**src/rtl/pipe_stage_skid_reg_pkg.sv**
```systemverilog
// Shared definitions for the elastic stage register: default widths, reset level, state encoding.
// Widths here are the defaults; each instance may override them through parameters.
package pipe_stage_skid_reg_pkg;

  localparam int DATA_W_DEF    = 64;
  localparam int PC_W_DEF      = 64;
  localparam int INST_W_DEF    = 32;
  localparam int REGADDR_W_DEF = 5;
  localparam int WBCTL_W_DEF   = 2;

  localparam logic        RSTABLE = 1'b1;
  localparam logic [63:0] ZERO64  = 64'h0;

  typedef enum logic [1:0] {
    ST_EMPTY = 2'd0,
    ST_ONE   = 2'd1,
    ST_TWO   = 2'd2
  } skid_state_e;

endpackage

```
**src/rtl/pipe_stage_skid_reg_slot.sv**
```systemverilog
// Payload register with clear > load > hold priority.
// Latency: 1 cycle from load to q.
// Backpressure: none; the owner decides when to load or clear.
module pipe_payload_slot
  import pipe_stage_skid_reg_pkg::*;
#(
  parameter int W = 8
) (
  input  logic         clk,
  input  logic         rst,
  input  logic         ld,
  input  logic         clr,
  input  logic [W-1:0] d,
  output logic [W-1:0] q
);

  always_ff @(posedge clk) begin
    if (rst == RSTABLE || clr) begin
      q <= '0;
    end else if (ld) begin
      q <= d;
    end
  end

endmodule

```
**src/rtl/pipe_stage_skid_reg.sv**
```systemverilog
// Elastic stage register: main slot plus one skid slot, flush, destination forwarding.
// Latency: 1 cycle from accept to out_valid; full throughput while out_ready stays high.
// Backpressure: in_ready is a registered decode of skid occupancy; PIPE_REG_PERF_EN adds counters.
module pipe_stage_skid_reg
  import pipe_stage_skid_reg_pkg::*;
#(
  parameter int DATA_W = DATA_W_DEF,
  parameter int PC_W   = PC_W_DEF,
  parameter int INST_W = INST_W_DEF,
  parameter int RA_W   = REGADDR_W_DEF,
  parameter int CTL_W  = WBCTL_W_DEF
`ifdef PIPE_REG_PERF_EN
  ,
  parameter int CNT_W  = 32
`endif
) (
  input  logic              clk,
  input  logic              rst,
  input  logic              in_valid,
  output logic              in_ready,
  input  logic              flush,
  input  logic [INST_W-1:0] in_inst,
  input  logic [PC_W-1:0]   in_pc,
  input  logic [CTL_W-1:0]  in_wbctl,
  input  logic [DATA_W-1:0] in_exu_res,
  input  logic [DATA_W-1:0] in_wbdata,
  input  logic              in_rd_ena,
  input  logic [RA_W-1:0]   in_rd_addr,
  output logic              out_valid,
  input  logic              out_ready,
  output logic [INST_W-1:0] out_inst,
  output logic [PC_W-1:0]   out_pc,
  output logic [CTL_W-1:0]  out_wbctl,
  output logic [DATA_W-1:0] out_exu_res,
  output logic [DATA_W-1:0] out_wbdata,
  output logic              out_rd_ena,
  output logic [RA_W-1:0]   out_rd_addr,
  output logic              fwd_valid,
  output logic [RA_W-1:0]   fwd_rd_addr,
  output logic [DATA_W-1:0] fwd_rd_data,
  output logic [1:0]        occupancy
`ifdef PIPE_REG_PERF_EN
  ,
  output logic [CNT_W-1:0]  stall_cnt,
  output logic [CNT_W-1:0]  flush_cnt
`endif
);

  localparam int PAY_W = INST_W + PC_W + CTL_W + 2 * DATA_W + 1 + RA_W;

  skid_state_e st, st_nxt;

  logic             accept, pop;
  logic             main_ld, main_clr, main_from_skid;
  logic             skid_ld, skid_clr;
  logic [PAY_W-1:0] in_pay, main_d, main_q, skid_q;
  logic             main_rd_ena;

  assign in_ready  = (st != ST_TWO);
  assign out_valid = (st != ST_EMPTY);
  assign occupancy = st;
  assign accept    = in_valid & in_ready;
  assign pop       = out_valid & out_ready;

  assign in_pay = {in_inst, in_pc, in_wbctl, in_exu_res, in_wbdata, in_rd_ena, in_rd_addr};
  assign main_d = main_from_skid ? skid_q : in_pay;

  always_ff @(posedge clk) begin
    if (rst == RSTABLE) begin
      st <= ST_EMPTY;
    end else begin
      st <= st_nxt;
    end
  end

  // Flush outranks every other event; a beat offered alongside it is dropped.
  always_comb begin
    st_nxt         = st;
    main_ld        = 1'b0;
    main_clr       = 1'b0;
    main_from_skid = 1'b0;
    skid_ld        = 1'b0;
    skid_clr       = 1'b0;
    if (flush) begin
      st_nxt   = ST_EMPTY;
      main_clr = 1'b1;
      skid_clr = 1'b1;
    end else begin
      case (st)
        ST_EMPTY: begin
          if (accept) begin
            main_ld = 1'b1;
            st_nxt  = ST_ONE;
          end
        end
        ST_ONE: begin
          if (accept && pop) begin
            main_ld = 1'b1;
          end else if (accept) begin
            skid_ld = 1'b1;
            st_nxt  = ST_TWO;
          end else if (pop) begin
            main_clr = 1'b1;
            st_nxt   = ST_EMPTY;
          end
        end
        ST_TWO: begin
          if (pop) begin
            main_ld        = 1'b1;
            main_from_skid = 1'b1;
            skid_clr       = 1'b1;
            st_nxt         = ST_ONE;
          end
        end
        default: st_nxt = ST_EMPTY;
      endcase
    end
  end

  pipe_payload_slot #(.W(PAY_W)) u_main (
    .clk (clk),
    .rst (rst),
    .ld  (main_ld),
    .clr (main_clr),
    .d   (main_d),
    .q   (main_q)
  );

  pipe_payload_slot #(.W(PAY_W)) u_skid (
    .clk (clk),
    .rst (rst),
    .ld  (skid_ld),
    .clr (skid_clr),
    .d   (in_pay),
    .q   (skid_q)
  );

  assign {out_inst, out_pc, out_wbctl, out_exu_res, out_wbdata, main_rd_ena, out_rd_addr} = main_q;

  // A bubble must never look like a register write downstream.
  assign out_rd_ena  = main_rd_ena & out_valid;
  assign fwd_rd_addr = out_rd_addr;
  assign fwd_rd_data = (out_wbctl != '0) ? out_wbdata : out_exu_res;
  assign fwd_valid   = out_valid & out_rd_ena & (out_rd_addr != '0);

`ifdef PIPE_REG_PERF_EN
  always_ff @(posedge clk) begin
    if (rst == RSTABLE) begin
      stall_cnt <= '0;
      flush_cnt <= '0;
    end else begin
      if (out_valid && !out_ready) stall_cnt <= stall_cnt + CNT_W'(1);
      if (flush && (st != ST_EMPTY || in_valid)) flush_cnt <= flush_cnt + CNT_W'(1);
    end
  end
`endif

endmodule

```
**config.mk**
```make
export PLATFORM = ihp-sg13g2
export DESIGN_NAME = pipe_stage_skid_reg
export DESIGN_NICKNAME = d
export VERILOG_FILES = /design/src/rtl/pipe_stage_skid_reg_pkg.sv /design/src/rtl/pipe_stage_skid_reg_slot.sv /design/src/rtl/pipe_stage_skid_reg.sv
export SDC_FILE = /design/constraint.sdc
export NUM_CORES = 1
export LEC_CHECK = 0
export BUFFER_PORTS_ARGS = -buffer_cell sg13g2_buf_2
export CAP_MARGIN = 10
export CORE_MARGIN = 22
export CORE_UTILIZATION = 43
export CTS_BUF_LIST = sg13g2_buf_4 sg13g2_buf_8
export DETAILED_ROUTE_END_ITERATION = 8
export GPL_TIMING_DRIVEN = 0
export HOLD_SLACK_MARGIN = 0.12
export PLACE_DENSITY = 0.65
export SETUP_SLACK_MARGIN = 0.05
export SYNTH_ARGS = -nofsm -noshare
export SYNTH_HDL_FRONTEND = slang
export SYNTH_HIERARCHICAL = 1
export SYNTH_SLANG_ARGS = --single-unit
```
**constraint.sdc**
```tcl
create_clock -name clk -period 1.5 [get_ports clk]
set_clock_uncertainty 0.2 [all_clocks]
set_input_delay 0.3 -clock clk [delete_from_list [all_inputs] [get_ports clk]]
set_output_delay 0.3 -clock clk [all_outputs]
set_load 0.03 [all_outputs]
```
# Yosys cells after proc, flatten, opt, wreduce, memory -nomap -nowiden
# Index checks and enable logic that the tools add are counted.
# Widths: inputs -> output; s select.
# classes
n_eq_ne	7
muxes	23
bitwise	5
n_reduce_logical	9
# ops
cell	n
$mux 232	1
$mux 64	1
$mux 1	14
$mux 2	5
$ne 2x2->1 const B	4
$pmux 2 s3	1
$and 1x1->1	5
$reduce_bool 5->1	1
$reduce_and 4->1	1
$reduce_bool 2->1	2
$ne 3x3->1 const B	1
$pmux 1 s3	1
$eq 2x1->1 const B	1
$eq 2x2->1 const B	1
$logic_not 2->1	1
$logic_or 1x1->1	2
$reduce_or 2->1	1
$logic_and 1x1->1	1
# totals
reg_bits	466
in_bits	237
output_inout_bits	306
wordCells	47

# Logic depth before layout (Yosys ltp)
# Gate-level depths: netlist of run 1.
# logic_depth
word_depth	8
ltp_mapped	8
depth_no_buf	5

# Cells and area by module
# The synthesis of run 1 kept the hierarchy.
# by_module_without_submodules
mod	instances	cells_each	area_each_um2	seq_area_each_um2
pipe_payload_slot	2	1008	19762.4	11365.4
pipe_stage_skid_reg	1	364	6865.7	98.0

# Worst setup path before layout of run 1
# No wires, ideal clock.
# synth_path
path_type	reg-to-reg
startpoint	register st[0], in the netlist occupancy[0]
endpoint	register u_skid.q[69]
setup_time_ns	0.121
arrival_time_ns	1.168
required_ns	1.179
setup_slack_ns	0.011
stages_incl_launch_ff	9
path_buffers	3
period_less_slack_ns	1.489
cell_sequence	dfrbpq_1 -> nor2b_1 -> nand2_1 -> nor3_1 -> buf_16 -> buf_8 -> buf_4 -> nand2b_1 -> a21oi_2
# synth_between
elab_chain_cells	6
elab_cells_between_ends	15
cone_classes	eq/ne (3); mux (7); bitwise (2); reduce/logical (3)
# synth_rtl
item	line_no	rtl
start: declaration	pipe_stage_skid_reg.sv:51	skid_state_e st, st_nxt;
start signal: assignment	pipe_stage_skid_reg.sv:72	st <= st_nxt;
$ne 2x2->1 or $reduce_bool 2->1 (tied branches)	pipe_stage_skid_reg.sv:59, pipe_stage_skid_reg.sv:60	
$and 1x1->1, on equally long branches	pipe_stage_skid_reg.sv:62, pipe_stage_skid_reg.sv:63	
$mux 1 or $logic_and 1x1->1 (tied branches)	pipe_stage_skid_reg.sv:99, pipe_stage_skid_reg.sv:97	
$mux 1	pipe_stage_skid_reg.sv:97	if (accept && pop) begin
$mux 1 *	pipe_stage_skid_reg.sv:89	case (st)
$mux 1 *	pipe_stage_skid_reg.sv:84	if (flush) begin
named net skid_ld	pipe_stage_skid_reg.sv:55	logic skid_ld, skid_clr;
end signal: assignment	pipe_stage_skid_reg_slot.sv:19	q <= '0;
end signal: assignment	pipe_stage_skid_reg_slot.sv:21	q <= d;
end: declaration	pipe_stage_skid_reg_slot.sv:14	output logic [W-1:0] q
# The timed path passes the listed nets; every way through them passes the cells marked *.
# A chain may end at the register's enable or synchronous reset.

# Worst setup path in the final report of run 1
# layout_path
startpoint	register u_main.q[135]
endpoint	output port fwd_rd_data[57]
# layout_between
elab_chain_cells	2
# layout_rtl
item	line_no	rtl
start: declaration	pipe_stage_skid_reg_slot.sv:14	
start signal: assignment	pipe_stage_skid_reg_slot.sv:19	
start signal: assignment	pipe_stage_skid_reg_slot.sv:21	
$reduce_bool 2->1	pipe_stage_skid_reg.sv:143	assign fwd_rd_data = (out_wbctl != '0) ? out_wbdata : out_exu_res;
$mux 64	pipe_stage_skid_reg.sv:143	
end: declaration	pipe_stage_skid_reg.sv:40	output logic [DATA_W-1:0] fwd_rd_data,
# No other way between the ends.

==> impl_results.md, run 1 <==
- Worst R2R Path Depth: 13
- Max-cap violation count: 0
- Routability cong.: 0.598
- H-Tree Depth: 4
- Total number of vias: 22800
- Failing checks: max-fanout violations, negative setup slack
- Post-route Metal2 wirelength: 73100 um
- Worst path cell trace: nor2_2, buf_8, buf_16, buf_8, buf_16, buf_16, mux2_1, buf_8
- Cell Pwr Density: 368 mW/mm^2
- Commonest non-fill, non-tap cell in the layout: buf_2
- Post-DP HPWL: 98000 um
- Synthesis Warnings: 5
- Worst path required time: 1.00 ns
- Core occupancy in the finished layout: 71.7%
- Metal3 wire length: 57400 um
- Cells after Synth: 2380
- Mapped Area: 0.0464 mm^2
- Synth cell types: 23
- Worst setup path class: register to output pin
- Slew at the pin closest to its max-slew limit: 0.258 ns
- WL final: 134000 um
- P&R area growth vs syn: 65.1%
- Worst path max stage delay: 0.19 ns
- Vias in the first global route: 24200
- Pre-CTS setup slack: -1.24 ns
- Avg Cell Area, Syn: 19.5 um^2
- Most frequent cells in the layout: buf_2 (524), tiehi (466), nand2b_1 (462), dfrbpq_1 (462), dlygate4sd3_1 (435)
- Buf/Inv on CP: 6
- Critical path capture point type: output pin
- Metal4 WL: 3900 um
- Final Non-Filler Cells: 4210
- Crit path max-delay family: buffers and inverters
- Diodes inserted: 0
- Initial drt markers: 1148
- Seq/Total Area, Yosys: 49.2%
- Max Buffers Root-to-Sink: 3
- Root buffer cell: buf_8
- Post-layout min period: 1.78 ns
- Slowest stage cell, crit path: dfrbpq_2
- Port bufs: 542
- Drt wl/cell: 31.9 um
- TritonRoute pass-1 iters: 4
- FP Rows: 86
- Max-slew violation count: 0
- Placed cell count: 3567
- Pwr Total: 28.2 mW
- Drt drc: 0
- Core Region: 0.107 mm^2
- Final setup violation count: 448
- Clock insertion delay at the later pin of the skew report: 0.38 ns
- First-pass GRT wire length: 192000 um
- #FFs+latches synth: 466
- DIE AREA: 0.139 mm^2
- Total global-route track usage: 12.2%
- DR vias/cell: 5.41
- # nets final: 4442
- CP startpoint: u_main/q[135]$_SDFFE_PP0P_
- Setup slack, reg-to-reg: -0.14 ns
- Fmax: 0.561 GHz
- CP Data Arrival Time: 1.28 ns
- Die Y: 372 um
- Die W: 372 um
- CP endpoint: fwd_rd_data[57]
- Max-fanout violation count: 1
- Largest net degree at the start of global routing: 17
- Overflow after GRT: 0
- FF-to-FF End: u_skid/q[95]$_SDFFE_PP0P_
- Fin worst setup slack: -0.283 ns
- RSZ-0062 raised after global routing: true
- Crit path max fanout: 8
- Antenna violations before repair: 0
- RR Startpoint: occupancy[0]$_SDFFE_PP0P_
- CTS tree: built
- Initial Util: 43.5%
- CTS Buf Count: 76
- Fin crit share: 119%
- Leakage: 2830 nW
- Final Hold Violating Endpoints: 0
- Share of cells above drive strength 1: 40.3%
- CP Launch Type: register
- Antenna Nets Post-Route: 0
- Clk sinks: 466
- Cell count along the critical path: 8
- CTS clk-pin slew, worst paths: 0.03 ns
- Slew HR: 89.7%
- IR drop worst, VDD: 10.6 mV
- Status: finished with violations
- # Taps: 0
- Worst Hold Class: register to register
- # IOs: 543
how the worst min path moves through the flow:
stage,startpoint,to,slack [ns],depth (start not counted)
6_report,u_main/q[203]$_SDFFE_PP0P_,u_main/q[203]$_SDFFE_PP0P_,0.10,2
5_1_grt,u_skid/q[57]$_SDFFE_PP0P_,u_skid/q[57]$_SDFFE_PP0P_,0.12,2
4_1_cts,u_skid/q[224]$_SDFFE_PP0P_,u_skid/q[224]$_SDFFE_PP0P_,0.12,2
3_5_place_dp,u_skid/q[229]$_SDFFE_PP0P_,u_skid/q[229]$_SDFFE_PP0P_,0.09,2
3_3_place_gp,u_skid/q[222]$_SDFFE_PP0P_,u_skid/q[222]$_SDFFE_PP0P_,0.09,2
2_1_floorplan,u_skid/q[221]$_SDFFE_PP0P_,u_skid/q[221]$_SDFFE_PP0P_,0.08,2
report_power, final:
group / internal, mW / switching, mW
clock: 4.07 / 3.38
combinational: 2.16 / 1.47
sequential: 17.0 / 0.0817
Yosys cell counts (all sizes together):
cell type / instances / area [um^2]
buf: 194 / 4380
a22oi: 1 / 10.8
nor2: 3 / 25.4
nor2b: 5 / 45.4
dfrbpq: 466 / 22800
a21o: 1 / 12.7
nand2b: 466 / 4230
nand2: 466 / 3380
nor4: 1 / 10.9
tiehi: 3 / 21.8
mux2: 296 / 5370
inv: 3 / 16.3
or2: 4 / 38.1
nor3: 2 / 18.1
a21oi: 468 / 5990
nand3b: 1 / 12.7
state kept, by name, summed over array words and instances (netlist names):
| register | cells |
|---|---|
| occupancy | 2 |
| u_skid/q | 232 |
| u_main/q | 232 |
stage by stage:
stage	hold WS (ns)	area, um^2	TNS, ns
4_1_cts	0.120	73100	-79.24
3_5_place_dp	0.0929	56000	-428.14
5_1_grt	0.124	76600	-80.95
2_1_floorplan	0.0773	49800	0
3_3_place_gp	0.0870	54700	-40.23
6_report	0.102	76600	-39.33
layer usage:
layer / global-route usage, % / up-vias / part of all wire (%)
Metal2: 30.8 / 10800 / 54
Metal4: 0.236 / 2 / 2.9
Metal1: - / 11500 / -
Metal3: 18.9 / 494 / 43
Metal5: 0 / - / 0.0030
cell families (layout without fill, tap and decap cells):
logic type / count (synthesis) / count (layout) / synth area share [%]
multiplexers: 296 / 296 / 11.6
other: 3 / 466 / 0.0469
AO/OA/AOI/OAI: 470 / 470 / 13.0
buffers and inverters: 197 / 1564 / 9.48
flip-flops: 466 / 466 / 49.2
AND/OR/NAND/NOR: 948 / 948 / 16.7
layout make-up:
| cell class | instances | area (um^2) |
|---|---|---|
| Sequential cell | 466 | 22800 |
| Tie cell | 466 | 3380 |
| Multi-Input combinational cell | 1714 | 20200 |
| Fill cell | 4306 | 30200 |
| Timing Repair Buffer | 1306 | 22500 |
| Clock buffer | 83 | 1960 |
| Inverter | 3 | 18.1 |
| Buffer | 172 | 5640 |
worst reg2reg max path: stages, from the launching register on:
cell	delay (ns)
dfrbpq_2	0.21
nand3b_1	0.09
buf_4	0.11
buf_2	0.08
nand2b_1	0.06
or2_1	0.13
buf_8	0.09
buf_16	0.08
buf_16	0.08
buf_16	0.10
buf_16	0.09
buf_16	0.08
buf_8	0.09
a21oi_2	0.06
repair_timing:
| action | in CTS | in global routing |
|---|---|---|
| endpoints found under the setup margin | 530 | 530 |
| hold endpoints to repair | 466 | 0 |
| hold buffers | 437 | 0 |
| pin swaps | 152 | 167 |
| gates resized for setup | 850 | 380 |
| setup buffers | 103 | 46 |
Note: power is estimated with default switching activity, not from simulation.
==> inputs of run 2 (changes only) <==
RECOVER_POWER = 50   (was unset)
==> run 2 against run 1 <==
Net effect:
- the run still ends with max-fanout violations, negative setup slack unresolved
- clock power barely moved
- final cell count is the same
- sequential share of layout area about the same
- worst setup slack gained 0.0042 ns
- utilization barely moved
- largest cell class unchanged
==> impl_results.md, run 2 (synthesis results as in run 1) <==
- Status: finished with violations
- Failing checks: max-fanout violations, negative setup slack
- Die W: 372 um
- Global-route Metal4 utilization: 0.236%
- Max-fanout violation count: 1
- Slew at the pin closest to its max-slew limit: 0.257 ns
- Fillers: 4318
- Clock share of power: 26.5%
- Comb power frac: 12.9%
- Largest net degree at the start of global routing: 17
- Initial drt markers: 1176
- Routability cong.: 0.598
- # IOs: 543
- WL final: 134000 um
- Metal3 global-route usage: 18.9%
- Share of cells above drive strength 1: 39.8%
- Diodes inserted: 0
- Antenna violations before repair: 0
- Post-DP HPWL: 98000 um
- Drt drc: 0
- Vias in the first global route: 24200
- Worst Hold Class: register to register
- # Taps: 0
- Pwr Total: 28.1 mW
- IR drop worst, VDD: 10.5 mV
- Post-layout min period: 1.78 ns
- Core Region: 0.107 mm^2
- Port bufs: 542
- Final Hold Violating Endpoints: 0
- Sw Ratio: 17.5%
- Leakage: 2830 nW
- Worst R2R Path Depth: 13
- Int Pwr: 23.2 mW
- Most frequent cells in the layout: buf_2 (503), tiehi (466), nand2b_1 (462), dfrbpq_1 (462), dlygate4sd3_1 (435)
- Max Buffers Root-to-Sink: 3
- CP Launch Type: register
- TritonRoute pass-1 iters: 4
- DR vias/cell: 5.41
- Hold Path Stages: 2
- Final setup violation count: 448
- Metal2 GRT Util: 30.8%
- Final Non-Filler Cells: 4210
- Clock insertion delay at the later pin of the skew report: 0.38 ns
- Slew HR: 89.8%
- Worst path required time: 1.00 ns
- Fin crit share: 119%
- CTS tree: built
- Drt wl/cell: 31.9 um
- # nets final: 4442
- FP Rows: 86
- Fmax: 0.562 GHz
- Die Y: 372 um
- RSZ-0062 raised after global routing: true
- Overflow after GRT: 0
- Seq pwr share: 60.6%
- Max-slew violation count: 0
- H-Tree Depth: 4
- Cell Pwr Density: 368 mW/mm^2
- Commonest non-fill, non-tap cell in the layout: buf_2
- First-pass GRT wire length: 192000 um
- Initial Util: 43.5%
- Crit path max fanout: 8
- Max-cap violation count: 0
- Total global-route track usage: 12.2%
- Fin worst setup slack: -0.279 ns
- Root buffer cell: buf_8
- Worst setup path class: register to output pin
- DIE AREA: 0.139 mm^2
- Core occupancy in the finished layout: 71.7%
- Total number of vias: 22800
- Clk sinks: 466
- CP Data Arrival Time: 1.28 ns
- Critical path capture point type: output pin
- Antenna Nets Post-Route: 0
- Grt peak-use layer: Metal2
- Placed cell count: 3567
- CTS Buf Count: 76
- Pre-CTS setup slack: -1.24 ns
- Net load switching power: 4.93 mW
- P&R area growth vs syn: 65.0%
- CTS clk-pin slew, worst paths: 0.03 ns
[run 2: cell types whose count changed in the layout (fill, tap and decap cells not counted)]
cell   delta
buf_1    +21
buf_2    -21
[run 2: cell type report]
| type | instances | area [um^2] | share of cell area [%] |
|---|---|---|---|
| multi-input combinational | 1714 | 20200 | 26.4 |
| clock buffer | 83 | 1960 | 2.56 |
| inverter | 3 | 18.1 | 0.0237 |
| tie | 466 | 3380 | 4.42 |
| sequential | 466 | 22800 | 29.8 |
| buffer | 172 | 5640 | 7.36 |
| timing repair buffer | 1306 | 22500 | 29.4 |
[run 2: stage by stage]
stage | area [um^2] | hold WS, ns | TNS [ns]
after floorplan | 49800 | 0.0773 | 0
after global placement | 54700 | 0.0870 | -40.23
after detailed placement | 56000 | 0.0929 | -428.14
after CTS | 73100 | 0.120 | -79.24
after global routing | 76500 | 0.124 | -80.95
final | 76500 | 0.102 | -38.62
[run 2: critical path: stages, from the launching register on]
cell and delay (ns):
dfrbpq_2 0.19, nor2_2 0.07, buf_8 0.08, buf_16 0.08
buf_8 0.08, buf_16 0.07, buf_16 0.07, mux2_1 0.17
buf_8 0.09
[run 2: what timing repair did]
action / CTS / global route
setup buffers: 103 / 46
setup endpoints to repair: 530 / 530
hold buffers: 437 / 0
resized for setup: 850 / 380
pin swaps: 152 / 167
hold endpoints to repair: 466 / 0
[run 2: routing by layer]
metal,vias to the layer above,wire length [um],part of all wire (%)
Metal1,11500,-,-
Metal2,10800,73300,55
Metal3,466,57400,43
Metal4,0,3570,2.7
Metal5,-,0,0
[run 2: worst paths after layout]
| path | startpoint | to | slack, ns |
|---|---|---|---|
| min | u_main/q[203]$_SDFFE_PP0P_ | u_main/q[203]$_SDFFE_PP0P_ | 0.10 |
| max reg2reg | occupancy[0]$_SDFFE_PP0P_ | u_skid/q[95]$_SDFFE_PP0P_ | -0.13 |
| max | u_main/q[135]$_SDFFE_PP0P_ | fwd_rd_data[57] | -0.28 |
| min reg2reg | u_main/q[203]$_SDFFE_PP0P_ | u_main/q[203]$_SDFFE_PP0P_ | 0.10 |
[run 2: power by group through the flow]
stage	combinational (mW)	sequential (mW)	clock, mW
2_1_floorplan	1.21	17.3	0
3_5_place_dp	2.09	17.2	0
6_report	3.63	17.1	7.45
4_1_cts	3.15	17.1	7.47
5_1_grt	3.82	17.1	7.99
3_3_place_gp	1.94	17.2	0
==> inputs of run 3 (changes only) <==
BUFFER_PORTS_ARGS = -buffer_cell sg13g2_buf_4   (was -buffer_cell sg13g2_buf_2)
CTS_CLUSTER_SIZE = 7   (was unset)
==> run 3 against run 2 <==
Net effect:
- the run still ends with max-fanout violations, negative setup slack unresolved
- combinational power shrank 4%
- sequential power barely moved
- critical path depth is the same
- wire length fell by 1.2%
- utilization shrank 1.2 points
- die area unchanged
- maximum frequency fell by 2.1%
- global-route usage shrank 0.25 points
- critical endpoint is now fwd_rd_data[54]
- largest cell class unchanged
- largest power group unchanged
==> impl_results.md, run 3 (synthesis results as in run 1) <==
- Max-slew violation count: 0
- Antenna violations before repair: 1
- Worst path max stage delay: 0.19 ns
- CP Data Arrival Time: 1.32 ns
- Status: finished with violations
- P&R area growth vs syn: 62.1%
- Drt drc: 0
- Max Buffers Root-to-Sink: 3
- RSZ-0062 raised after global routing: true
- Slew HR: 89.1%
- CP Launch Type: register
- Worst setup path class: register to output pin
- # Taps: 0
- Antenna Nets Post-Route: 0
- CTS Buf Count: 84
- Initial drt markers: 923
- Worst path required time: 1.00 ns
- Fin worst setup slack: -0.317 ns
- Post-layout min period: 1.82 ns
- IR drop worst, VDD: 11.0 mV
- First-pass GRT wire length: 187000 um
- Port bufs: 542
- Vias in the first global route: 23700
- Diodes inserted: 0
- Pre-CTS setup slack: -1.21 ns
- Final Hold Violating Endpoints: 0
- Die Y: 372 um
- Worst path cell trace: nor2_2, buf_8, buf_16, buf_2, buf_16, buf_16, mux2_1, buf_4
- Fmax: 0.550 GHz
- Largest net degree at the start of global routing: 17
- Crit path max fanout: 8
- Fin crit share: 121%
- Placed cell area: 0.0589 mm^2
- Die W: 372 um
- DIE AREA: 0.139 mm^2
- Final Cell Area: 0.0752 mm^2
- Post-DP HPWL: 99700 um
- # nets final: 4389
- Metal4 WL: 3170 um
- Leakage: 2840 nW
- Total global-route track usage: 11.9%
- Share of cells above drive strength 1: 35.0%
- Metal3 wire length: 57500 um
- DR vias/cell: 5.36
- Critical path capture point type: output pin
- Max-fanout violation count: 1
- Total number of vias: 22300
- H-Tree Depth: 4
- Core Region: 0.107 mm^2
- Slowest stage cell, crit path: dfrbpq_2
- TritonRoute pass-1 iters: 5
- Cell Pwr Density: 384 mW/mm^2
- Commonest non-fill, non-tap cell in the layout: tiehi
- WL final: 133000 um
- Drt wl/cell: 31.9 um
- Post-route Metal2 wirelength: 72000 um
- Root buffer cell: buf_8
- Most frequent cells in the layout: tiehi (466), nand2b_1 (463), dfrbpq_1 (462), buf_4 (451), dlygate4sd3_1 (387)
- Clock insertion delay at the later pin of the skew report: 0.38 ns
- FP Rows: 86
- Crit path max-delay family: buffers and inverters
- CTS tree: built
- Slew at the pin closest to its max-slew limit: 0.272 ns
- Initial Util: 43.5%
- CTS clk-pin slew, worst paths: 0.03 ns
- Final setup violation count: 515
- # IOs: 543
- Buf/Inv on CP: 6
- Routability cong.: 0.594
- Worst Hold Class: register to register
- Max-cap violation count: 0
- Clk sinks: 466
- Top Layer Used: Metal5
- Crit path top cell by count: buf_16
- Overflow after GRT: 0
- Failing checks: max-fanout violations, negative setup slack
[run 3: changes by cell type in the layout (fill, tap and decap cells not counted), sizes merged]
cell	previous run	this run
buf	1124	1125
dlygate4sd2	2	3
dlygate4sd3	435	387
[run 3: per-layer routing]
layer | up-vias | global-route usage (%)
Metal1 | 11400 | -
Metal2 | 10500 | 29.6
Metal3 | 375 | 19.0
Metal4 | 4 | 0.214
Metal5 | - | 0
[run 3: worst register-to-register path, delay by kind of cell (launching register included)]
| family | cells | stage delay, ns |
|---|---|---|
| AOI/OAI and AO/OA | 2 | 0.21 |
| DFF | 1 | 0.19 |
| buffers and inverters | 8 | 0.67 |
| and+or+nand+nor | 3 | 0.27 |
[run 3: where the power goes]
group	internal, mW	switching, mW
Combinational	2.07	1.41
Clock	4.79	3.51
Sequential	17.0	0.0819
Total	23.9	5.00
[run 3: final cells by class]
cell class / instances / area [um^2]
Fill cell: 4591 / 31500
Sequential cell: 466 / 22800
Timing Repair Buffer: 1238 / 21200
Multi-Input combinational cell: 1714 / 19900
Buffer: 179 / 5620
Tie cell: 466 / 3380
Clock buffer: 98 / 2310
Inverter: 3 / 18.1
[run 3: through the flow]
step	std cells	hold WS (ns)	util, %	setup TNS (ns)	total power [mW]
finish	4164	0.102	70.5	-55.30	28.9
global route	4164	0.114	70.5	-100.81	29.6
CTS	4120	0.120	67.7	-63.69	28.6
detailed placement	3567	0.0900	55.2	-416.37	19.5
global placement	3385	0.0878	54.0	-37.47	19.4
floorplan	2843	0.0773	-	0	18.5
[run 3: worst paths after layout]
path / from / endpoint / slack [ns] / depth (start not counted)
max: u_main/q[134]$_SDFFE_PP0P_ / fwd_rd_data[54] / -0.32 / 8
min: u_skid/q[138]$_SDFFE_PP0P_ / u_skid/q[138]$_SDFFE_PP0P_ / 0.10 / 2
max reg2reg: occupancy[0]$_SDFFE_PP0P_ / u_main/q[56]$_SDFFE_PP0P_ / -0.17 / 13
min reg2reg: u_skid/q[138]$_SDFFE_PP0P_ / u_skid/q[138]$_SDFFE_PP0P_ / 0.10 / 2
[run 3: timing repair]
action                                  CTS  global route
hold buffers                            388             1
endpoints found under the setup margin  530           530
pin swaps                                61           150
setup buffers                            74            58
resized for setup                       542           392
endpoints found under the hold margin   466             1
